### src/rtl/display_hdmi_i2c_byte_master.sv
// Byte-level I2C master for the HDMI transmitter configuration path.
// Generates START/STOP and address/data bytes, checks ACKs, and honours SCL stretching.
module display_hdmi_i2c_byte_master #(
    parameter int    SYSCLK_FREQ = 25,
    parameter string MODE        = "STANDARD"
) (
    input  logic       i_sysclk,
    input  logic       i_arstn,
    input  logic       i_m_en,
    input  logic       i_m_wr,
    input  logic       i_last,
    input  logic [6:0] i_addr,
    input  logic [7:0] i_data,
    output logic       o_ack,
    output logic       o_last,
    output logic [7:0] o_data,
    output logic       o_nack,
    output logic       o_busy,
    input  logic       i_sda,
    output logic       o_sda_oe,
    input  logic       i_scl,
    output logic       o_scl_oe
);

    localparam int KHZ = (MODE == "FAST") ? 400 : 100;
    localparam int QTR = SYSCLK_FREQ * 1000 / (4 * KHZ);
    localparam int QW  = (QTR > 2) ? $clog2(QTR) : 1;
    localparam logic [QW-1:0] QLAST = QW'(QTR - 1);

    if (QTR < 2) begin : g_qtr_chk
        $error("QTR below 2: raise SYSCLK_FREQ or use STANDARD mode");
    end

    typedef enum logic [3:0] {
        S_IDLE, S_START, S_ADDR, S_AACK, S_WLOAD,
        S_WBYTE, S_WACK, S_RBYTE, S_RACK, S_STOP
    } state_t;

    state_t      state_q, state_d;
    logic [QW-1:0] qcnt_q, qcnt_d;
    logic [1:0]  qph_q, qph_d;
    logic [2:0]  bit_q, bit_d;
    logic [7:0]  shreg_q, shreg_d;
    logic [7:0]  data_q, data_d;
    logic        rw_q, rw_d;
    logic        rxack_q, rxack_d;
    logic        ack_q, ack_d;
    logic        nack_q, nack_d;
    logic        last_q, last_d;
    logic        timed, stall, tick, qend, sample;
    logic        scl_oe, sda_oe;

    // Line drivers and quarter-timing strobes decoded from the current state
    always_comb begin
        scl_oe = 1'b0;
        sda_oe = 1'b0;
        timed  = 1'b1;
        unique case (state_q)
            S_IDLE:  timed = 1'b0;
            S_START: sda_oe = 1'b1;
            S_ADDR, S_WBYTE: begin
                scl_oe = (qph_q == 2'd0);
                sda_oe = ~shreg_q[7];
            end
            S_AACK, S_WACK, S_RBYTE: scl_oe = (qph_q == 2'd0);
            S_RACK: begin
                scl_oe = (qph_q == 2'd0);
                sda_oe = ~i_last;
            end
            S_WLOAD: begin
                scl_oe = 1'b1;
                timed  = 1'b0;
            end
            S_STOP: begin
                scl_oe = (qph_q == 2'd0);
                sda_oe = (qph_q <= 2'd1);
            end
            default: timed = 1'b0;
        endcase
        stall  = timed && !scl_oe && !i_scl;
        tick   = timed && !stall && (qcnt_q == QLAST);
        qend   = tick && (qph_q == 2'd3);
        sample = tick && (qph_q == 2'd2);
    end

    // Next-state, shift register, counters and one-cycle status pulses
    always_comb begin
        state_d = state_q;
        qcnt_d  = qcnt_q;
        qph_d   = qph_q;
        bit_d   = bit_q;
        shreg_d = shreg_q;
        data_d  = data_q;
        rw_d    = rw_q;
        rxack_d = rxack_q;
        ack_d   = 1'b0;
        nack_d  = 1'b0;
        last_d  = 1'b0;
        if (!timed) begin
            qcnt_d = '0;
            qph_d  = 2'd0;
        end else if (!stall) begin
            if (tick) begin
                qcnt_d = '0;
                qph_d  = qph_q + 2'd1;
            end else begin
                qcnt_d = qcnt_q + QW'(1);
            end
        end
        if (sample && (state_q == S_AACK || state_q == S_WACK)) begin
            rxack_d = ~i_sda;
        end
        if (sample && state_q == S_RBYTE) begin
            shreg_d = {shreg_q[6:0], i_sda};
        end
        unique case (state_q)
            S_IDLE: begin
                if (i_m_en) begin
                    shreg_d = {i_addr, i_m_wr};
                    rw_d    = i_m_wr;
                    state_d = S_START;
                end
            end
            S_START: begin
                if (tick && qph_q == 2'd1) begin
                    qph_d   = 2'd0;
                    state_d = S_ADDR;
                end
            end
            S_ADDR, S_WBYTE: begin
                if (qend) begin
                    shreg_d = {shreg_q[6:0], 1'b0};
                    bit_d   = bit_q + 3'd1;
                    if (bit_q == 3'd7) begin
                        state_d = (state_q == S_ADDR) ? S_AACK : S_WACK;
                    end
                end
            end
            S_AACK: begin
                if (qend) begin
                    if (!rxack_q) begin
                        nack_d  = 1'b1;
                        state_d = S_STOP;
                    end else begin
                        state_d = rw_q ? S_RBYTE : S_WLOAD;
                    end
                end
            end
            S_WLOAD: begin
                shreg_d = i_data;
                ack_d   = 1'b1;
                state_d = S_WBYTE;
            end
            S_WACK: begin
                if (qend) begin
                    if (!rxack_q) begin
                        nack_d  = 1'b1;
                        state_d = S_STOP;
                    end else begin
                        state_d = i_m_en ? S_WLOAD : S_STOP;
                    end
                end
            end
            S_RBYTE: begin
                if (qend) begin
                    bit_d = bit_q + 3'd1;
                    if (bit_q == 3'd7) begin
                        data_d  = shreg_q;
                        ack_d   = 1'b1;
                        state_d = S_RACK;
                    end
                end
            end
            S_RACK: begin
                if (qend) begin
                    state_d = (i_last || !i_m_en) ? S_STOP : S_RBYTE;
                end
            end
            S_STOP: begin
                if (qend) begin
                    last_d  = 1'b1;
                    state_d = S_IDLE;
                end
            end
            default: state_d = S_IDLE;
        endcase
    end

    // State and datapath registers; reset releases both bus lines at once
    always_ff @(posedge i_sysclk or negedge i_arstn) begin
        if (!i_arstn) begin
            state_q <= S_IDLE;
            qcnt_q  <= '0;
            qph_q   <= 2'd0;
            bit_q   <= 3'd0;
            shreg_q <= 8'h00;
            data_q  <= 8'h00;
            rw_q    <= 1'b0;
            rxack_q <= 1'b0;
            ack_q   <= 1'b0;
            nack_q  <= 1'b0;
            last_q  <= 1'b0;
        end else begin
            state_q <= state_d;
            qcnt_q  <= qcnt_d;
            qph_q   <= qph_d;
            bit_q   <= bit_d;
            shreg_q <= shreg_d;
            data_q  <= data_d;
            rw_q    <= rw_d;
            rxack_q <= rxack_d;
            ack_q   <= ack_d;
            nack_q  <= nack_d;
            last_q  <= last_d;
        end
    end

    assign o_scl_oe = scl_oe;
    assign o_sda_oe = sda_oe;
    assign o_busy   = (state_q != S_IDLE);
    assign o_ack    = ack_q;
    assign o_nack   = nack_q;
    assign o_last   = last_q;
    assign o_data   = data_q;

endmodule

### config.mk
export PLATFORM = ihp-sg13g2
export DESIGN_NAME = display_hdmi_i2c_byte_master
export DESIGN_NICKNAME = d
export VERILOG_FILES = /design/src/rtl/display_hdmi_i2c_byte_master.sv
export SDC_FILE = /design/constraint.sdc
export NUM_CORES = 1
export LEC_CHECK = 0
export BUFFER_PORTS_ARGS = -buffer_cell sg13g2_buf_4
export CAP_MARGIN = 0
export CORE_MARGIN = 20
export CORE_UTILIZATION = 39
export CTS_CLUSTER_SIZE = 5
export DETAILED_ROUTE_END_ITERATION = 8
export PLACE_DENSITY_LB_ADDON = 0.2
export RECOVER_POWER = 25
export SLEW_MARGIN = 20
export SYNTH_ARGS = -nofsm -noshare
export SYNTH_HDL_FRONTEND = slang
export SYNTH_SLANG_ARGS = --single-unit
### constraint.sdc
create_clock -name i_sysclk -period 3.1 [get_ports i_sysclk]
set_input_delay 0.62 -clock i_sysclk [delete_from_list [all_inputs] [get_ports i_sysclk]]
set_output_delay 0.62 -clock i_sysclk [all_outputs]
set_load 0.02 [all_outputs]
### ihp-sg13g2_excerpts/config.mk
# From ihp-sg13g2/config.mk (excerpt)
# A value set with ?= is a default, which the design's own settings replace.
export DONT_USE_CELLS += \
sg13g2_lgcp_1 \
sg13g2_sighold \
sg13g2_slgcp_1 \
sg13g2_dfrbp_2
export IO_PLACER_V ?= Metal2
export IO_PLACER_H ?= Metal3
export MIN_ROUTING_LAYER    ?= Metal2
export MAX_ROUTING_LAYER    ?= Metal5
### ihp-sg13g2_excerpts/tech.lef
# From ihp-sg13g2/lef/sg13g2_tech.lef (excerpt)
LAYER Metal2
  TYPE ROUTING ;
  DIRECTION VERTICAL ;
  PITCH 0.48 ;
  WIDTH 0.20 ;
END Metal2
LAYER Metal3
  TYPE ROUTING ;
  DIRECTION HORIZONTAL ;
  PITCH 0.42 ;
  WIDTH 0.20 ;
END Metal3
LAYER Metal4
  TYPE ROUTING ;
  DIRECTION VERTICAL ;
  PITCH 0.48 ;
  WIDTH 0.20 ;
END Metal4
LAYER Metal5
  TYPE ROUTING ;
  DIRECTION HORIZONTAL ;
  PITCH 0.42 ;
  WIDTH 0.20 ;
END Metal5
# From ihp-sg13g2/lef/sg13g2_stdcell.lef (excerpt)
SITE CoreSite
  CLASS CORE ;
  SIZE 0.48 BY 3.78 ;
END CoreSite
### ihp-sg13g2_excerpts/setRC.tcl
# From ihp-sg13g2/setRC.tcl (excerpt)
# kohm/um and pF/um, for estimates until the routed wires are extracted.
set_layer_rc -layer Metal2 -resistance 2.53519E-03 -capacitance 1.69121E-04
set_layer_rc -layer Metal3 -resistance 1.54329E-03 -capacitance 1.82832E-04
set_layer_rc -layer Metal4 -resistance 6.31424E-04 -capacitance 1.66454E-04
set_layer_rc -layer Metal5 -resistance 6.84051E-04 -capacitance 8.57431E-05
set_wire_rc -signal -resistance 2.07259E-03 -capacitance 1.73072E-04
set_wire_rc -clock -resistance 2.48603E-03 -capacitance 1.44812E-04
### ihp-sg13g2_excerpts/cells.lib
/* Parts of the Liberty data used for synthesis and timing (excerpt, values as in the source). It
   holds, for a selection of cell families, the type with the most total area after synthesis of the
   first run. It also covers part of the worst setup path after synthesis of the first run. Delay
   tables are given for some arcs of that path. Of an arc's conditions, only those that set its
   delay on the path are kept. Other cells, attributes and tables are omitted. */
/* ihp-sg13g2/lib/sg13g2_stdcell_typ_1p20V_25C.lib */
library (sg13g2_stdcell_typ_1p20V_25C) {
  delay_model : table_lookup;
  capacitive_load_unit (1,pf);
  leakage_power_unit : "1pW";
  time_unit : "1ns";
  voltage_unit : "1V";
  input_threshold_pct_fall : 50;
  input_threshold_pct_rise : 50;
  nom_temperature : 25;
  nom_voltage : 1.2;
  output_threshold_pct_fall : 50;
  output_threshold_pct_rise : 50;
  slew_lower_threshold_pct_fall : 20;
  slew_lower_threshold_pct_rise : 20;
  slew_upper_threshold_pct_fall : 80;
  slew_upper_threshold_pct_rise : 80;
  operating_conditions (sg13g2_stdcell_typ_1p20V_25C) {
    process : 1;
    temperature : 25;
    voltage : 1.2;
  }
  lu_table_template (TIMING_DELAY_7x7ds1) {
    variable_1 : input_net_transition;
    variable_2 : total_output_net_capacitance;
  }
  cell (sg13g2_a21oi_1) {
    area : 9.072;
    pin (Y) {
      direction : "output";
      function : "!((A1*A2)+B1)";
      max_capacitance : 0.3;
      timing () {
        related_pin : "B1";
        timing_sense : negative_unate;
        timing_type : combinational;
        when : "(A1 * !A2)";
        cell_fall (TIMING_DELAY_7x7ds1) {
          index_1 ("0.0186, 0.0966, 0.174, 0.3294, 0.6408, 1.263, 2.5074");
          index_2 ("0.001, 0.0234, 0.039, 0.0648, 0.108, 0.18, 0.3");
          values ( \
            "0.0222611, 0.0743531, 0.10908, 0.166455, 0.262454, 0.422416, 0.68893", \
            "0.0440485, 0.120523, 0.158282, 0.216673, 0.31273, 0.47274, 0.739557", \
            "0.0556424, 0.155019, 0.199287, 0.263072, 0.361697, 0.521813, 0.78804", \
            "0.0705636, 0.206756, 0.263456, 0.340963, 0.451861, 0.618426, 0.885465", \
            "0.0902977, 0.282609, 0.35997, 0.462048, 0.600134, 0.793414, 1.07854", \
            "0.11463, 0.387467, 0.498386, 0.638619, 0.826027, 1.07259, 1.41312", \
            "0.142128, 0.521548, 0.682962, 0.887897, 1.14802, 1.48885, 1.93339" \
          );
        }
      }
    }
    pin (A1) {
      direction : "input";
      capacitance : 0.00301392;
    }
    pin (A2) {
      direction : "input";
      capacitance : 0.00304949;
    }
    pin (B1) {
      direction : "input";
      capacitance : 0.00287829;
    }
  }
  cell (sg13g2_dfrbpq_1) {
    area : 48.9888;
    cell_leakage_power : 510.516;
    pin (Q) {
      direction : "output";
      function : "IQ";
      max_capacitance : 0.3;
    }
    pin (CLK) {
      direction : "input";
      capacitance : 0.00276968;
    }
    pin (D) {
      direction : "input";
      capacitance : 0.00141962;
    }
    pin (RESET_B) {
      direction : "input";
      capacitance : 0.00508666;
    }
    ff (IQ,IQN) {
      clear : "RESET_B'";
      clocked_on : "CLK";
      next_state : "D";
    }
  }
  cell (sg13g2_mux2_1) {
    area : 18.144;
    cell_leakage_power : 246.339;
    pin (X) {
      direction : "output";
      function : "(!S*A0)+(S*A1)";
      max_capacitance : 0.3;
    }
    pin (A0) {
      direction : "input";
      capacitance : 0.00278055;
    }
    pin (A1) {
      direction : "input";
      capacitance : 0.00288461;
    }
    pin (S) {
      direction : "input";
      capacitance : 0.00505031;
    }
  }
  cell (sg13g2_nand3_1) {
    area : 9.072;
    cell_leakage_power : 87.1848;
    pin (Y) {
      direction : "output";
      function : "!(A*B*C)";
      max_capacitance : 0.3;
    }
    pin (A) {
      direction : "input";
      capacitance : 0.00287977;
    }
    pin (B) {
      direction : "input";
      capacitance : 0.00300949;
    }
    pin (C) {
      direction : "input";
      capacitance : 0.00297917;
    }
  }
  cell (sg13g2_nor2_1) {
    area : 7.2576;
    cell_leakage_power : 82.9235;
    pin (Y) {
      direction : "output";
      function : "!(A+B)";
      max_capacitance : 0.3;
      timing () {
        related_pin : "B";
        timing_sense : negative_unate;
        timing_type : combinational;
        cell_rise (TIMING_DELAY_7x7ds1) {
          index_1 ("0.0186, 0.0966, 0.174, 0.3294, 0.6408, 1.263, 2.5074");
          index_2 ("0.001, 0.0234, 0.039, 0.0648, 0.108, 0.18, 0.3");
          values ( \
            "0.0354437, 0.167884, 0.257977, 0.406183, 0.654438, 1.06774, 1.75696", \
            "0.0583183, 0.203188, 0.293381, 0.442158, 0.690831, 1.10461, 1.79402", \
            "0.0706742, 0.236449, 0.327929, 0.476635, 0.725244, 1.14, 1.82824", \
            "0.0875366, 0.294866, 0.395804, 0.54924, 0.798443, 1.21217, 1.90141", \
            "0.110238, 0.382659, 0.507416, 0.682432, 0.944948, 1.36212, 2.05097", \
            "0.139966, 0.503209, 0.664244, 0.885028, 1.19355, 1.64636, 2.34522", \
            "0.178398, 0.659607, 0.878351, 1.16965, 1.5666, 2.11326, 2.89652" \
          );
        }
      }
    }
    pin (A) {
      direction : "input";
      capacitance : 0.00304068;
    }
    pin (B) {
      direction : "input";
      capacitance : 0.00291906;
    }
  }
  cell (sg13g2_o21ai_1) {
    area : 9.072;
    pin (Y) {
      direction : "output";
      function : "!((A1+A2)*B1)";
      max_capacitance : 0.3;
      timing () {
        related_pin : "A2";
        timing_sense : negative_unate;
        timing_type : combinational;
        cell_rise (TIMING_DELAY_7x7ds1) {
          index_1 ("0.0186, 0.0966, 0.174, 0.3294, 0.6408, 1.263, 2.5074");
          index_2 ("0.001, 0.0234, 0.039, 0.0648, 0.108, 0.18, 0.3");
          values ( \
            "0.0584838, 0.216364, 0.323736, 0.501108, 0.797254, 1.29094, 2.11355", \
            "0.0878974, 0.251992, 0.359716, 0.537206, 0.834034, 1.32767, 2.1505", \
            "0.108542, 0.286795, 0.394957, 0.572486, 0.869307, 1.3633, 2.186", \
            "0.138326, 0.351492, 0.466028, 0.646014, 0.942668, 1.43697, 2.25916", \
            "0.182284, 0.454787, 0.590403, 0.787454, 1.09313, 1.58775, 2.4096", \
            "0.246029, 0.602823, 0.773941, 1.01491, 1.36082, 1.8818, 2.7062", \
            "0.341258, 0.812032, 1.03885, 1.34698, 1.78162, 2.39048, 3.28783" \
          );
        }
      }
    }
    pin (A1) {
      direction : "input";
      capacitance : 0.00337155;
    }
    pin (A2) {
      direction : "input";
      capacitance : 0.0033406;
    }
    pin (B1) {
      direction : "input";
      capacitance : 0.00320963;
    }
  }
}
# Word level (Yosys, flattened, before mapping)
# Index checks and enable logic that the tools add are counted.
# classes
n_addsub	3
n_lt_le_gt_ge	1
n_eq_ne	25
n_mux	40
n_bitwise	3
reduce_logical	27
# ops
cell	count
4-bit two-way mux	14
4-bit case mux with 9 select lines	1
8-bit two-way mux	3
8-bit case mux with 3 select lines	1
2-bit inequality test (second input constant)	10
6-bit two-way mux	3
4-bit by 3-bit equality test with 1-bit output (second input constant)	4
2-bit two-way mux	6
10-bit AND reduction	1
1-bit logical AND	9
4-bit by 2-bit equality test with 1-bit output (second input constant)	2
4-bit equality test (second input constant)	2
1-bit two-way mux	8
8-bit OR reduction	1
7-bit OR reduction	1
6-bit by 1-bit adder with 6-bit output (second input constant)	1
6-bit equality test (second input constant)	1
2-bit equality test (second input constant)	2
4-bit by 1-bit equality test with 1-bit output (second input constant)	1
1-bit logical NOT	4
4-bit logical NOT	1
1-bit case mux with 2 select lines	2
1-bit case mux with 4 select lines	1
2-bit AND reduction	2
other kinds (14)	18
# word_totals
regBits	36
elab_cells	110

# Logic depth before layout (Yosys ltp)
# Gate-level depths: netlist of the first run.
# depth
ltp_word	14
ltp_mapped	9
depth_no_buf	6

# Worst setup path before layout of the first run
# OpenSTA, ideal clock, no wires.
# synth_path
kind	input to output
startpoint	input port i_last
endpoint	output port o_sda_oe
arrival_ns	0.909
required_time_ns	2.480
setup_slack_ns	1.571
path_stages	3
n_path_buf	0
cell_sequence	nor2_1 > a21oi_1 > o21ai_1
# synth_between
elab_chain_cells	2
# synth_lines
element	line	source
start, declared	11	input logic i_last,
1-bit NOT	68	sda_oe = ~i_last;
1-bit case mux with 4 select lines	58	unique case (state_q)
end, declared	20	output logic o_sda_oe,
# Every way passes these cells.

# Worst setup path in the final report of the first run
# layout_path
startpoint	register state_q[1]
endpoint	output port o_sda_oe
# layout_between
elab_chain_cells	3
# layout_lines
element	line	source
start, declared	39	state_t state_q, state_d;
start signal, assigned	204	state_q <= state_d;
4-bit by 2-bit equality test with 1-bit output / 4-bit by 3-bit equality test with 1-bit output (equally long branches)	58	
2-bit OR reduction	58	
1-bit case mux with 4 select lines *	58	
# Mark *: on every way between the ends. The rest lies on a longest branch, timed or not.

# Cells and area after synthesis of the first run, for the excerpt's cell types
# synth_cells_by_type
cell	count	total_area_um2
dfrbpq_1	36	1763.6
nand3_1	27	244.9
mux2_1	12	217.7
nor2_1	26	188.7
o21ai_1	16	145.2
a21oi_1	9	81.6
types not in the excerpt (24)	130	1244.0
total	256	3885.8

# Cell delays on the worst setup path before layout of the first run
# OpenSTA, ideal clock, no wires.
# synth_launch
kind	input to output
port_arrival_ns	0.6200
# synth_path_arcs
cell	pins	edges	input_slew_ns	fanout	load_cap_pF	cell_delay_ns
nor2_1	B->Y	fall->rise	0.0000	1	0.0030	0.0412
a21oi_1	B1->Y	rise->fall	0.0516	1	0.0032	0.0375
o21ai_1	A2->Y	fall->rise	0.0585	1	0.0200	0.2101
# synth_path_end
arrival_ns	0.9089
required_time_ns	2.4800
setup_slack_ns	1.5711

==> summary.txt, run 1 <==
STA
  • Final worst path period share: roughly 62%
  • Slew @ Worst Pin: around 0.43 ns
  • Max Fclk: ~520 MHz
  • Rel. slew slack: between 80% and 90%
  • Final setup viols: 0
  • Pins Over Slew Limit: 0
  • RSZ-0062 raised after global routing: false
  • Fin crit period: roughly 1.9 ns
  • Hold Fails Final Rpt: 0
  • Max-fanout violation count: 0
  • Setup tns final: 0 ns
  • Clock skew: approximately 0.0029 ns

Placement
  • Detailed placement HPWL: 6100 um
  • Area after DPL: 4410 um^2
  • RD Place Congestion: ~0.48
  • Port Buffers: 35

Drt
  • DRC Markers: 0
  • DRT Pass-1 Iters: 4
  • Routed vias: between 1500 and 2000
  • Final wirelength: about 7600 um
  • DRT iter0 DRCs: 77
  • Vias per inst: 6.31
  • Wire per inst: around 25 um
  • Final ANT Viol Nets: 0

Floorplanning
  • # Taps: 0
  • Die height: approximately 140 um
  • Row count: 25
  • Core footprint: ~9400 um^2
  • DIE WIDTH: between 100 and 150 um
  • Number of I/O pins: 36
  • DIE AREA: slightly below 20000 um^2
  • Initial core utilization: between 40% and 50%

Global routing
  • First-pass GRT wire length: around 12000 um
  • Gr ovfl total: 0
  • Initial antenna violation count: 0
  • Largest net degree at the start of global routing: 9
  • Vias in the first global route: roughly 2000
  • Total GRT Usage: under 10%

Yosys
  • Seq/Total Area, Yosys: a little under half
  • Cell variety after synth: 30
  • Synth area leader: dfrbpq_1
  • Syn Area/Cell: between 15 and 20 um^2
  • Ranking of synthesized cells by area: dfrbpq_1, nand3_1, mux2_1
  • Cells after synthesis: roughly 260
  • Post-Syn Nets: 278
  • Mapped cell area: between 3000 and 4000 um^2
  • Yosys warnings: 1
  • Top cell type's share of synthesized area: roughly 45%
  • Post-synthesis register bit count: 36

Layout
  • Layout Nets: between 300 and 400
  • Share of cells above drive strength 1: between 10% and 20%
  • Combined area of the multi-input logic cells: 1870 um^2
  • Sequential cell area: roughly 1800 um^2
  • # diodes: 0
  • Filler cells: between 500 and 600
  • Highest-count cells in the layout ignoring fill and taps: buf_4, dfrbpq_1, inv_1, nand3_1, nor2_1
  • Design area: 4550 um^2
  • Layout area overhead: 17.0%
  • Util after Layout: 48.4%
  • Commonest non-fill, non-tap cell in the layout: buf_4

Worst setup path
  • Critical path endpoint category: output pin
  • Reg2reg start: state_q[2]$_DFFE_PN0P_
  • Capturing point of the worst reg2reg path: state_q[0]$_DFFE_PN0P_
  • CP Launch Type: flop
  • Cells on worst reg2reg path: 7
  • Reg-to-reg slack, setup: ~1.3 ns
  • Crit-path max FO: 8
  • Arr. time, crit path: ~1.3 ns
  • Setup CP Type: flop to output pin
  • Critical path required time: 2.48 ns

Power
  • VDD IR-drop max: 2.56 mV
  • Power Density: between 300 and 400 nW/um^2
  • Leakage power: ~320 nW

Clock tree
  • Resized cells post-CTS: 0
  • CTS tree: built
  • Deepest clock path buffer count: 2
  • Worst skew pair latency: about 0.22 ns
  • Sink Count: 36
  • Clock-pin slew on the worst setup and hold paths: ~0.040 ns
  • Hold buffers post-CTS: 0
  • TritonCTS buffer count: 9
  • Clk root buf: buf_4
  • Post-CTS Setup Inserts: 0
  • Htree depth: 3

Worst hold path
  • Worst hold start: bit_q[2]$_DFFE_PN0P_
  • Hold path cells: 1
  • Worst Hold End: bit_q[2]$_DFFE_PN0P_
  • Hold Crit Class: flop to flop

Run status
  • Outcome: finished, final reports clean

Flow run
  • Max-cap violations: 0
## flip-flops by register name (all words and copies together) (netlist names)
name     count
bit_q        3
o_ack        1
o_data       8
o_last       1
o_nack       1
qcnt_q       6
qph_q        2
rw_q         1
rxack_q      1
shreg_q      8
state_q      4
## kinds of logic (layout without fill, tap and decap cells)
logic type                after synthesis  in the layout  share of synthesized area, %
buffers and inverters                  36             91                          6.54
DFF                                    36             36                          45.4
muxes                                  12             12                          5.60
xor gates and xnor gates                7              7                          2.61
and+or+nand+nor                       115            115                          26.4
AOI/OAI and AO/OA                      50             50                          13.5
## synthesized netlist by cell type
cell and instances:
dfrbpq_1 36, nand3_1 27, nor2_1 26, inv_1 23, a22oi_1 17, nand2_1 16
o21ai_1 16, mux2_1 12, or2_1 11, buf_1 10, a21oi_1 9, nor3_1 9
a221oi_1 6, nand2b_1 6, xnor2_1 5, nand4_1 4, nor2b_1 4, or3_1 3
a21o_1 2, buf_8 2, nor3_2 2, xor2_1 2, and2_1 1, and4_1 1
buf_2 1, nor2b_2 1, nor4_1 1, or2_2 1, or4_1 1, or4_2 1
## layout make-up
cell class,count,share of cell area [%]
Clock buffer,9,2.87
Inverter,23,2.75
Sequential cell,36,38.8
Clock inverter,4,0.479
Timing Repair Buffer,55,14.0
Multi-Input combinational cell,184,41.1
## per-stage QoR
| stage | worst slack (ns) | hold slack, ns | std cells | total power, W |
|---|---|---|---|---|
| global placement | 1.40 | 0.275 | 298 | 0.00117 |
| floorplan | 1.57 | 0.260 | 256 | 0.00107 |
| global route | 1.04 | 0.299 | 311 | 0.00146 |
| CTS | 1.18 | 0.288 | 311 | 0.00139 |
| finish | 1.17 | 0.283 | 311 | 0.00138 |
| detailed placement | 1.35 | 0.276 | 298 | 0.00117 |
## critical path: stages (launching register included)
cell and delay [ns]:
dfrbpq_1 0.24, inv_1 0.18, nand2_1 0.15, inv_1 0.09, a22oi_1 0.12, or2_1 0.13
o21ai_1 0.04, buf_4 0.13
## routing by layer
metal   part of all wire [%]  wire length [um]  GRT usage [%]  up-vias
Metal2                    51              3880           14.1      872
Metal3                    45              3420           9.14       56
Metal4                   4.1               312         0.0716        2
Metal5                  0.22                17              0        -
Metal1                     -                 -              -     1032
## how the worst max path moves through the flow
stage / endpoint / slack (ns) / startpoint / depth (start not counted)
after floorplan: o_sda_oe / 1.57 / i_last / 3
after global placement: o_data[5]$_DFFE_PN0P_ / 1.40 / i_scl / 6
after detailed placement: state_q[0]$_DFFE_PN0P_ / 1.35 / state_q[2]$_DFFE_PN0P_ / 7
after CTS: o_sda_oe / 1.18 / state_q[1]$_DFFE_PN0P_ / 7
after global routing: o_sda_oe / 1.04 / state_q[1]$_DFFE_PN0P_ / 7
final: o_sda_oe / 1.17 / state_q[1]$_DFFE_PN0P_ / 7
## where the power goes
part / internal [W] / total, W / switching (W)
clock: 0.000110 / 0.000217 / 0.000107
sequential: 0.000776 / 0.000837 / 0.0000601
combinational: 0.000148 / 0.000328 / 0.000180
Power figures use the tool's default switching activity.
==> run 2: changes to the inputs <==
==> constraint.sdc (replaced) <==
create_clock -name i_sysclk -period 1.9 [get_ports i_sysclk]
set_input_delay 0.38 -clock i_sysclk [delete_from_list [all_inputs] [get_ports i_sysclk]]
set_output_delay 0.38 -clock i_sysclk [all_outputs]
set_load 0.02 [all_outputs]
==> run 2 against run 1 <==
Compared with the run above:
- clock power grew 68%
- die area unchanged
- clock-buffer cell count is the same
- cell count is 1.9% higher
- combinational power up 68%
- via count is 2.7% higher
- largest power group unchanged
==> summary.txt, run 2 (same netlist as run 1, synthesis figures left out) <==
Clock tree
  • Post-CTS Setup Inserts: 0 (unchanged)
  • Htree depth: 3 (unchanged)
  • Clock-pin slew on the worst setup and hold paths: 0.04 ns (about the same)
  • Hold buffers post-CTS: 0 (unchanged)
  • Deepest clock path buffer count: 2 (unchanged)
  • TritonCTS buffer count: 9 (unchanged)
  • Resized cells post-CTS: 0 (unchanged)
  • Worst skew pair latency: 0.23 ns (about the same)
  • Clk root buf: buf_4
  • CTS tree: built
  • Sink Count: 36 (unchanged)

STA
  • Fin crit period: around 1.7 ns
  • Clock skew: 0.00270 ns (-0.000242 ns)
  • Final setup viols: 0 (unchanged)
  • Max Fclk: ~600 MHz
  • Rel. slew slack: 83.4% (+0.48 points)
  • RSZ-0062 raised after global routing: false
  • Slew @ Worst Pin: 0.417 ns (-0.0122 ns)
  • Setup tns final: 0 ns (unchanged)
  • Max-fanout violation count: 0 (unchanged)
  • Final worst path period share: about 87%
  • Worst setup margin: 0.242 ns (-0.932 ns)
  • Pins Over Slew Limit: 0 (unchanged)
  • Hold Fails Final Rpt: 0 (unchanged)

Worst setup path
  • Crit-path max FO: 8 (unchanged)
  • Critical path required time: 1.52 ns (-0.96 ns)
  • Arr. time, crit path: 1.28 ns (-0.03 ns)
  • Reg2reg start: state_q[2]$_DFFE_PN0P_
  • Capturing point of the worst reg2reg path: state_q[2]$_DFFE_PN0P_
  • Reg-to-reg slack, setup: 0.28 ns (-1.05 ns)
  • Cells on worst reg2reg path: 8 (+1)
  • Setup CP Type: flop to output pin
  • CP Launch Type: flop
  • Critical path endpoint category: output pin

Drt
  • Wire per inst: 25.0 um (+2.0%)
  • Final wirelength: 7930 um (+4.0%)
  • DRT Pass-1 Iters: 4 (unchanged)
  • Vias per inst: 6.35 (+0.71%)
  • DRT Metal2 WL: 4030 um (+3.8%)
  • Metal4 routed WL: 242 um (-22%)
  • DRT iter0 DRCs: 114 (+48%)
  • Routed vias: 2014 (+2.7%)
  • Final ANT Viol Nets: 0 (unchanged)
  • Metal3 Routed Length: 3660 um (+7.1%)
  • DRC Markers: 0 (unchanged)

Worst hold path
  • Hold path cells: 1 (unchanged)
  • Worst Hold End: bit_q[2]$_DFFE_PN0P_
  • Hold Crit Class: flop to flop
  • Worst hold start: bit_q[2]$_DFFE_PN0P_

Power
  • VDD IR-drop max: 4.10 mV (+60%)
  • Total power: 0.00229 W (+65%)
  • Leakage power: 319 nW (-0.91%)
  • Power Density: 497 nW/um^2 (+64%)

Global routing
  • Total GRT Usage: 5.77% (+0.088 points)
  • Gr ovfl total: 0 (unchanged)
  • Initial antenna violation count: 0 (unchanged)
  • First-pass GRT wire length: 12500 um (+0.93%)
  • Largest net degree at the start of global routing: 9 (unchanged)
  • Vias in the first global route: 2045 (+0.89%)

Flow run
  • Max-cap violations: 0 (unchanged)

Placement
  • Port Buffers: 35 (unchanged)
  • Detailed placement HPWL: 6240 um (+2.3%)
  • Post-Place Worst Slack: 0.307 ns (-1.04 ns)
  • RD Place Congestion: 0.472 (-0.90%)

Layout
  • # diodes: 0 (unchanged)
  • Layout Nets: 337 (+1.8%)
  • Highest-count cells in the layout ignoring fill and taps: buf_4, dfrbpq_1, inv_1, nand3_1
  • Layout area overhead: 18.4%
  • Commonest non-fill, non-tap cell in the layout: buf_4
  • Share of cells above drive strength 1: 15.5% (+0.34 points)

Floorplanning
  • Number of I/O pins: 36 (unchanged)
  • Core footprint: 9390 um^2 (unchanged)
  • Row count: 25 (unchanged)
  • # Taps: 0 (unchanged)
  • DIE WIDTH: 140 um (unchanged)
  • DIE AREA: 19600 um^2 (unchanged)
  • Die height: 140 um (unchanged)
  • Initial core utilization: 41.4% (unchanged)

Run status
  • Outcome: finished, final reports clean
[run 2: changes by cell type in the layout (fill, tap and decap cells not counted), sizes merged]
cell and delta:
buf +6
[run 2: stage by stage]
step / instances / instance area [um^2] / util [%] / hold slack (ns)
2_1_floorplan: 256 / 3890 / - / 0.260
6_report: 317 / 4600 / 49.0 / 0.283
5_1_grt: 317 / 4600 / 49.0 / 0.296
3_5_place_dp: 304 / 4460 / 47.5 / 0.274
3_3_place_gp: 304 / 4460 / 47.5 / 0.271
4_1_cts: 317 / 4610 / 49.1 / 0.285
[run 2: layout make-up]
| type | instances | area (um^2) |
|---|---|---|
| Sequential cell | 36 | 1760 |
| Timing Repair Buffer | 61 | 691 |
| Inverter | 23 | 125 |
| Clock buffer | 9 | 131 |
| Multi-Input combinational cell | 184 | 1870 |
| Fill cell | 583 | 4790 |
| Clock inverter | 4 | 21.8 |
[run 2: power breakdown]
part	switching (W)	internal (W)	total [W]
Combinational	0.000305	0.000246	0.000552
Sequential	0.000105	0.00127	0.00137
Clock	0.000184	0.000180	0.000364
Total	0.000594	0.00169	0.00229
[run 2: how the worst max path moves through the flow]
stage | startpoint | to | slack [ns] | cells after the start
after detailed placement | state_q[2]$_DFFE_PN0P_ | state_q[2]$_DFFE_PN0P_ | 0.31 | 8
final | state_q[1]$_DFFE_PN0P_ | o_sda_oe | 0.24 | 7
after floorplan | qcnt_q[3]$_DFFE_PN0P_ | o_data[0]$_DFFE_PN0P_ | 0.53 | 6
after global placement | state_q[2]$_DFFE_PN0P_ | state_q[2]$_DFFE_PN0P_ | 0.26 | 8
after CTS | state_q[1]$_DFFE_PN0P_ | o_sda_oe | 0.22 | 7
after global routing | state_q[1]$_DFFE_PN0P_ | o_sda_oe | 0.11 | 7
[run 2: critical path, cell delays in order, from the launching register on]
cell and delay, ns:
dfrbpq_1 0.23, inv_1 0.16, nand2_1 0.16, inv_1 0.09, a22oi_1 0.11, or2_1 0.13, o21ai_1 0.05, buf_4 0.13
[run 2: routing by layer]
metal	vias up	track usage (%)	part of all wire, %
Metal4	2	0	3.1
Metal1	1046	-	-
Metal5	-	0	0.025
Metal2	916	14.4	51
Metal3	50	9.26	46
==> run 3: changes to the inputs <==
--- a/config.mk
+++ b/config.mk
@@ -11,7 +11,7 @@
 export CORE_UTILIZATION = 39
 export CTS_CLUSTER_SIZE = 5
 export DETAILED_ROUTE_END_ITERATION = 8
-export PLACE_DENSITY_LB_ADDON = 0.2
+export HOLD_SLACK_MARGIN = 0.05
 export RECOVER_POWER = 25
 export SLEW_MARGIN = 20
 export SYNTH_ARGS = -nofsm -noshare
==> run 3 against run 2 <==
Compared with the run above:
- power shrank 0.29%
- maximum frequency down 5.3%
- cell count fell by 0.32%
- sequential cell count unchanged
- clock skew is 0.0057 ns higher
- worst setup slack got worse by 0.094 ns
- die area did not move
- routed wire length rose by 0.23%
- sequential power is essentially flat
- global-route usage is essentially flat
- core utilization down 0.058 points
- sequential share of layout area barely moved
- critical path type unchanged
- largest cell class unchanged
==> summary.txt, run 3 (same netlist as run 1, synthesis figures left out) <==
Run status
  • Outcome: finished, final reports clean

STA
  • Slew @ Worst Pin: 0.369 ns (-0.0474 ns)
  • Max Fclk: 571 MHz (-5.3%)
  • Setup tns final: 0 ns (unchanged)
  • Hold Fails Final Rpt: 0 (unchanged)
  • Clock skew: 0.00841 ns (+0.00571 ns)
  • Final worst path period share: 92.2% (+4.9 points)
  • Worst setup margin: 0.148 ns (-0.0937 ns)
  • Rel. slew slack: 85.3% (+1.9 points)
  • Max-fanout violation count: 0 (unchanged)
  • RSZ-0062 raised after global routing: false
  • Final setup viols: 0 (unchanged)
  • Fin crit period: 1.75 ns (+0.0937 ns)
  • Pins Over Slew Limit: 0 (unchanged)

Worst setup path
  • Cell chain of the critical path: buf_1 > inv_1 > buf_1 > buf_1 > a22oi_1 > or2_1 > o21ai_1 > buf_4
  • Reg2reg start: state_q[2]$_DFFE_PN0P_
  • CP Buf/Inv Count: 5 (+2)
  • Crit-path max FO: 8 (unchanged)
  • Cell family with the largest share of critical-path delay: buffers and inverters
  • Setup CP Type: flop to output pin
  • Cells on worst reg2reg path: 8 (unchanged)
  • Critical path required time: 1.52 ns (about the same)
  • Capturing point of the worst reg2reg path: qcnt_q[4]$_DFFE_PN0P_
  • Top cell by count, worst path: buf_1
  • Arr. time, crit path: 1.37 ns (+0.09 ns)
  • Crit-path slowest cell: dfrbpq_1
  • Reg-to-reg slack, setup: 0.26 ns (-0.02 ns)
  • Critical path endpoint category: output pin
  • CP Launch Type: flop
  • CP max stage delay: 0.25 ns (+0.02 ns)

Worst hold path
  • Worst Hold End: bit_q[2]$_DFFE_PN0P_
  • Hold Crit Class: flop to flop
  • Worst hold start: bit_q[2]$_DFFE_PN0P_
  • Hold path cells: 1 (unchanged)

Floorplanning
  • Initial core utilization: 41.4% (unchanged)
  • Die height: 140 um (unchanged)
  • Core footprint: 9390 um^2 (unchanged)
  • Row count: 25 (unchanged)
  • # Taps: 0 (unchanged)
  • DIE WIDTH: 140 um (unchanged)
  • DIE AREA: 19600 um^2 (unchanged)
  • Number of I/O pins: 36 (unchanged)

Clock tree
  • Hold buffers post-CTS: 0 (unchanged)
  • Clock-pin slew on the worst setup and hold paths: 0.05 ns (about the same)
  • Post-CTS Setup Inserts: 0 (unchanged)
  • Sink Count: 36 (unchanged)
  • Htree depth: 3 (unchanged)
  • Resized cells post-CTS: 0 (unchanged)
  • CTS tree: built
  • Deepest clock path buffer count: 2 (unchanged)
  • TritonCTS buffer count: 9 (unchanged)
  • Worst skew pair latency: 0.22 ns (about the same)
  • Clk root buf: buf_4

Drt
  • Wire per inst: 25.2 um (+0.54%)
  • Final ANT Viol Nets: 0 (unchanged)
  • DRT iter0 DRCs: 133 (+17%)
  • Vias per inst: 6.34 (-0.28%)
  • DRC Markers: 0 (unchanged)
  • DRT Pass-1 Iters: 4 (unchanged)
  • Final wirelength: 7950 um (+0.23%)
  • Routed vias: 2002 (-0.60%)

Layout
  • Commonest non-fill, non-tap cell in the layout: buf_4
  • Highest-count cells in the layout ignoring fill and taps: buf_4, dfrbpq_1, inv_1, nand3_1, nor2_1
  • Layout area overhead: 18.3%
  • # diodes: 0 (unchanged)
  • Layout Nets: 336 (-0.30%)
  • Share of cells above drive strength 1: 15.8% (+0.37 points)

Global routing
  • Total GRT Usage: 5.81% (+0.046 points)
  • Vias in the first global route: 2004 (-2.0%)
  • Largest net degree at the start of global routing: 9 (unchanged)
  • Initial antenna violation count: 0 (unchanged)
  • First-pass GRT wire length: 12800 um (+1.7%)
  • Gr ovfl total: 0 (unchanged)

Power
  • Power Density: 496 nW/um^2 (-0.17%)
  • Leakage power: 321 nW (+0.61%)
  • VDD IR-drop max: 4.61 mV (+13%)

Placement
  • Port Buffers: 35 (unchanged)
  • Detailed placement HPWL: 6400 um (+2.7%)
  • Post-Place Worst Slack: 0.304 ns (-0.00340 ns)
  • RD Place Congestion: 0.486 (+3.0%)

Flow run
  • Max-cap violations: 0 (unchanged)
run 3: changes by cell type in the layout (fill, tap and decap cells not counted), sizes merged:
cell	before	now
buf	70	69
run 3: power breakdown:
group | internal, W | switching [W]
logic | 0.000246 | 0.000295
clock network | 0.000180 | 0.000185
registers | 0.00127 | 0.000107
run 3: per-stage QoR:
stage	hold slack, ns	cell area, um^2	total power (W)	instances	utilization (%)
2_1_floorplan	0.260	3890	0.00174	256	-
3_3_place_gp	0.276	4450	0.00192	303	47.4
3_5_place_dp	0.279	4450	0.00193	303	47.4
4_1_cts	0.286	4600	0.00229	316	49.0
5_1_grt	0.299	4600	0.00240	316	48.9
6_report	0.285	4600	0.00228	316	48.9
run 3: worst max-delay path by stage:
stage	startpoint	cells after the start	slack, ns	to
after detailed placement	state_q[2]$_DFFE_PN0P_	8	0.30	qcnt_q[4]$_DFFE_PN0P_
after CTS	state_q[2]$_DFFE_PN0P_	8	0.16	o_sda_oe
final	state_q[2]$_DFFE_PN0P_	8	0.15	o_sda_oe
after global routing	state_q[2]$_DFFE_PN0P_	8	0.05	o_sda_oe
after global placement	state_q[1]$_DFFE_PN0P_	7	0.33	o_data[7]$_DFFE_PN0P_
after floorplan	qcnt_q[3]$_DFFE_PN0P_	6	0.53	o_data[0]$_DFFE_PN0P_
run 3: layout make-up:
class / instances / area (um^2)
Fill cell: 575 / 4790
Inverter: 23 / 125
Multi-Input combinational cell: 184 / 1870
Sequential cell: 36 / 1760
Clock buffer: 9 / 131
Timing Repair Buffer: 60 / 686
Clock inverter: 4 / 21.8
run 3: per-layer routing:
| metal | GRT usage [%] | wire (um) |
|---|---|---|
| Metal4 | 0 | 364 |
| Metal2 | 15.2 | 3970 |
| Metal3 | 8.85 | 3610 |
| Metal5 | 0 | 0 |
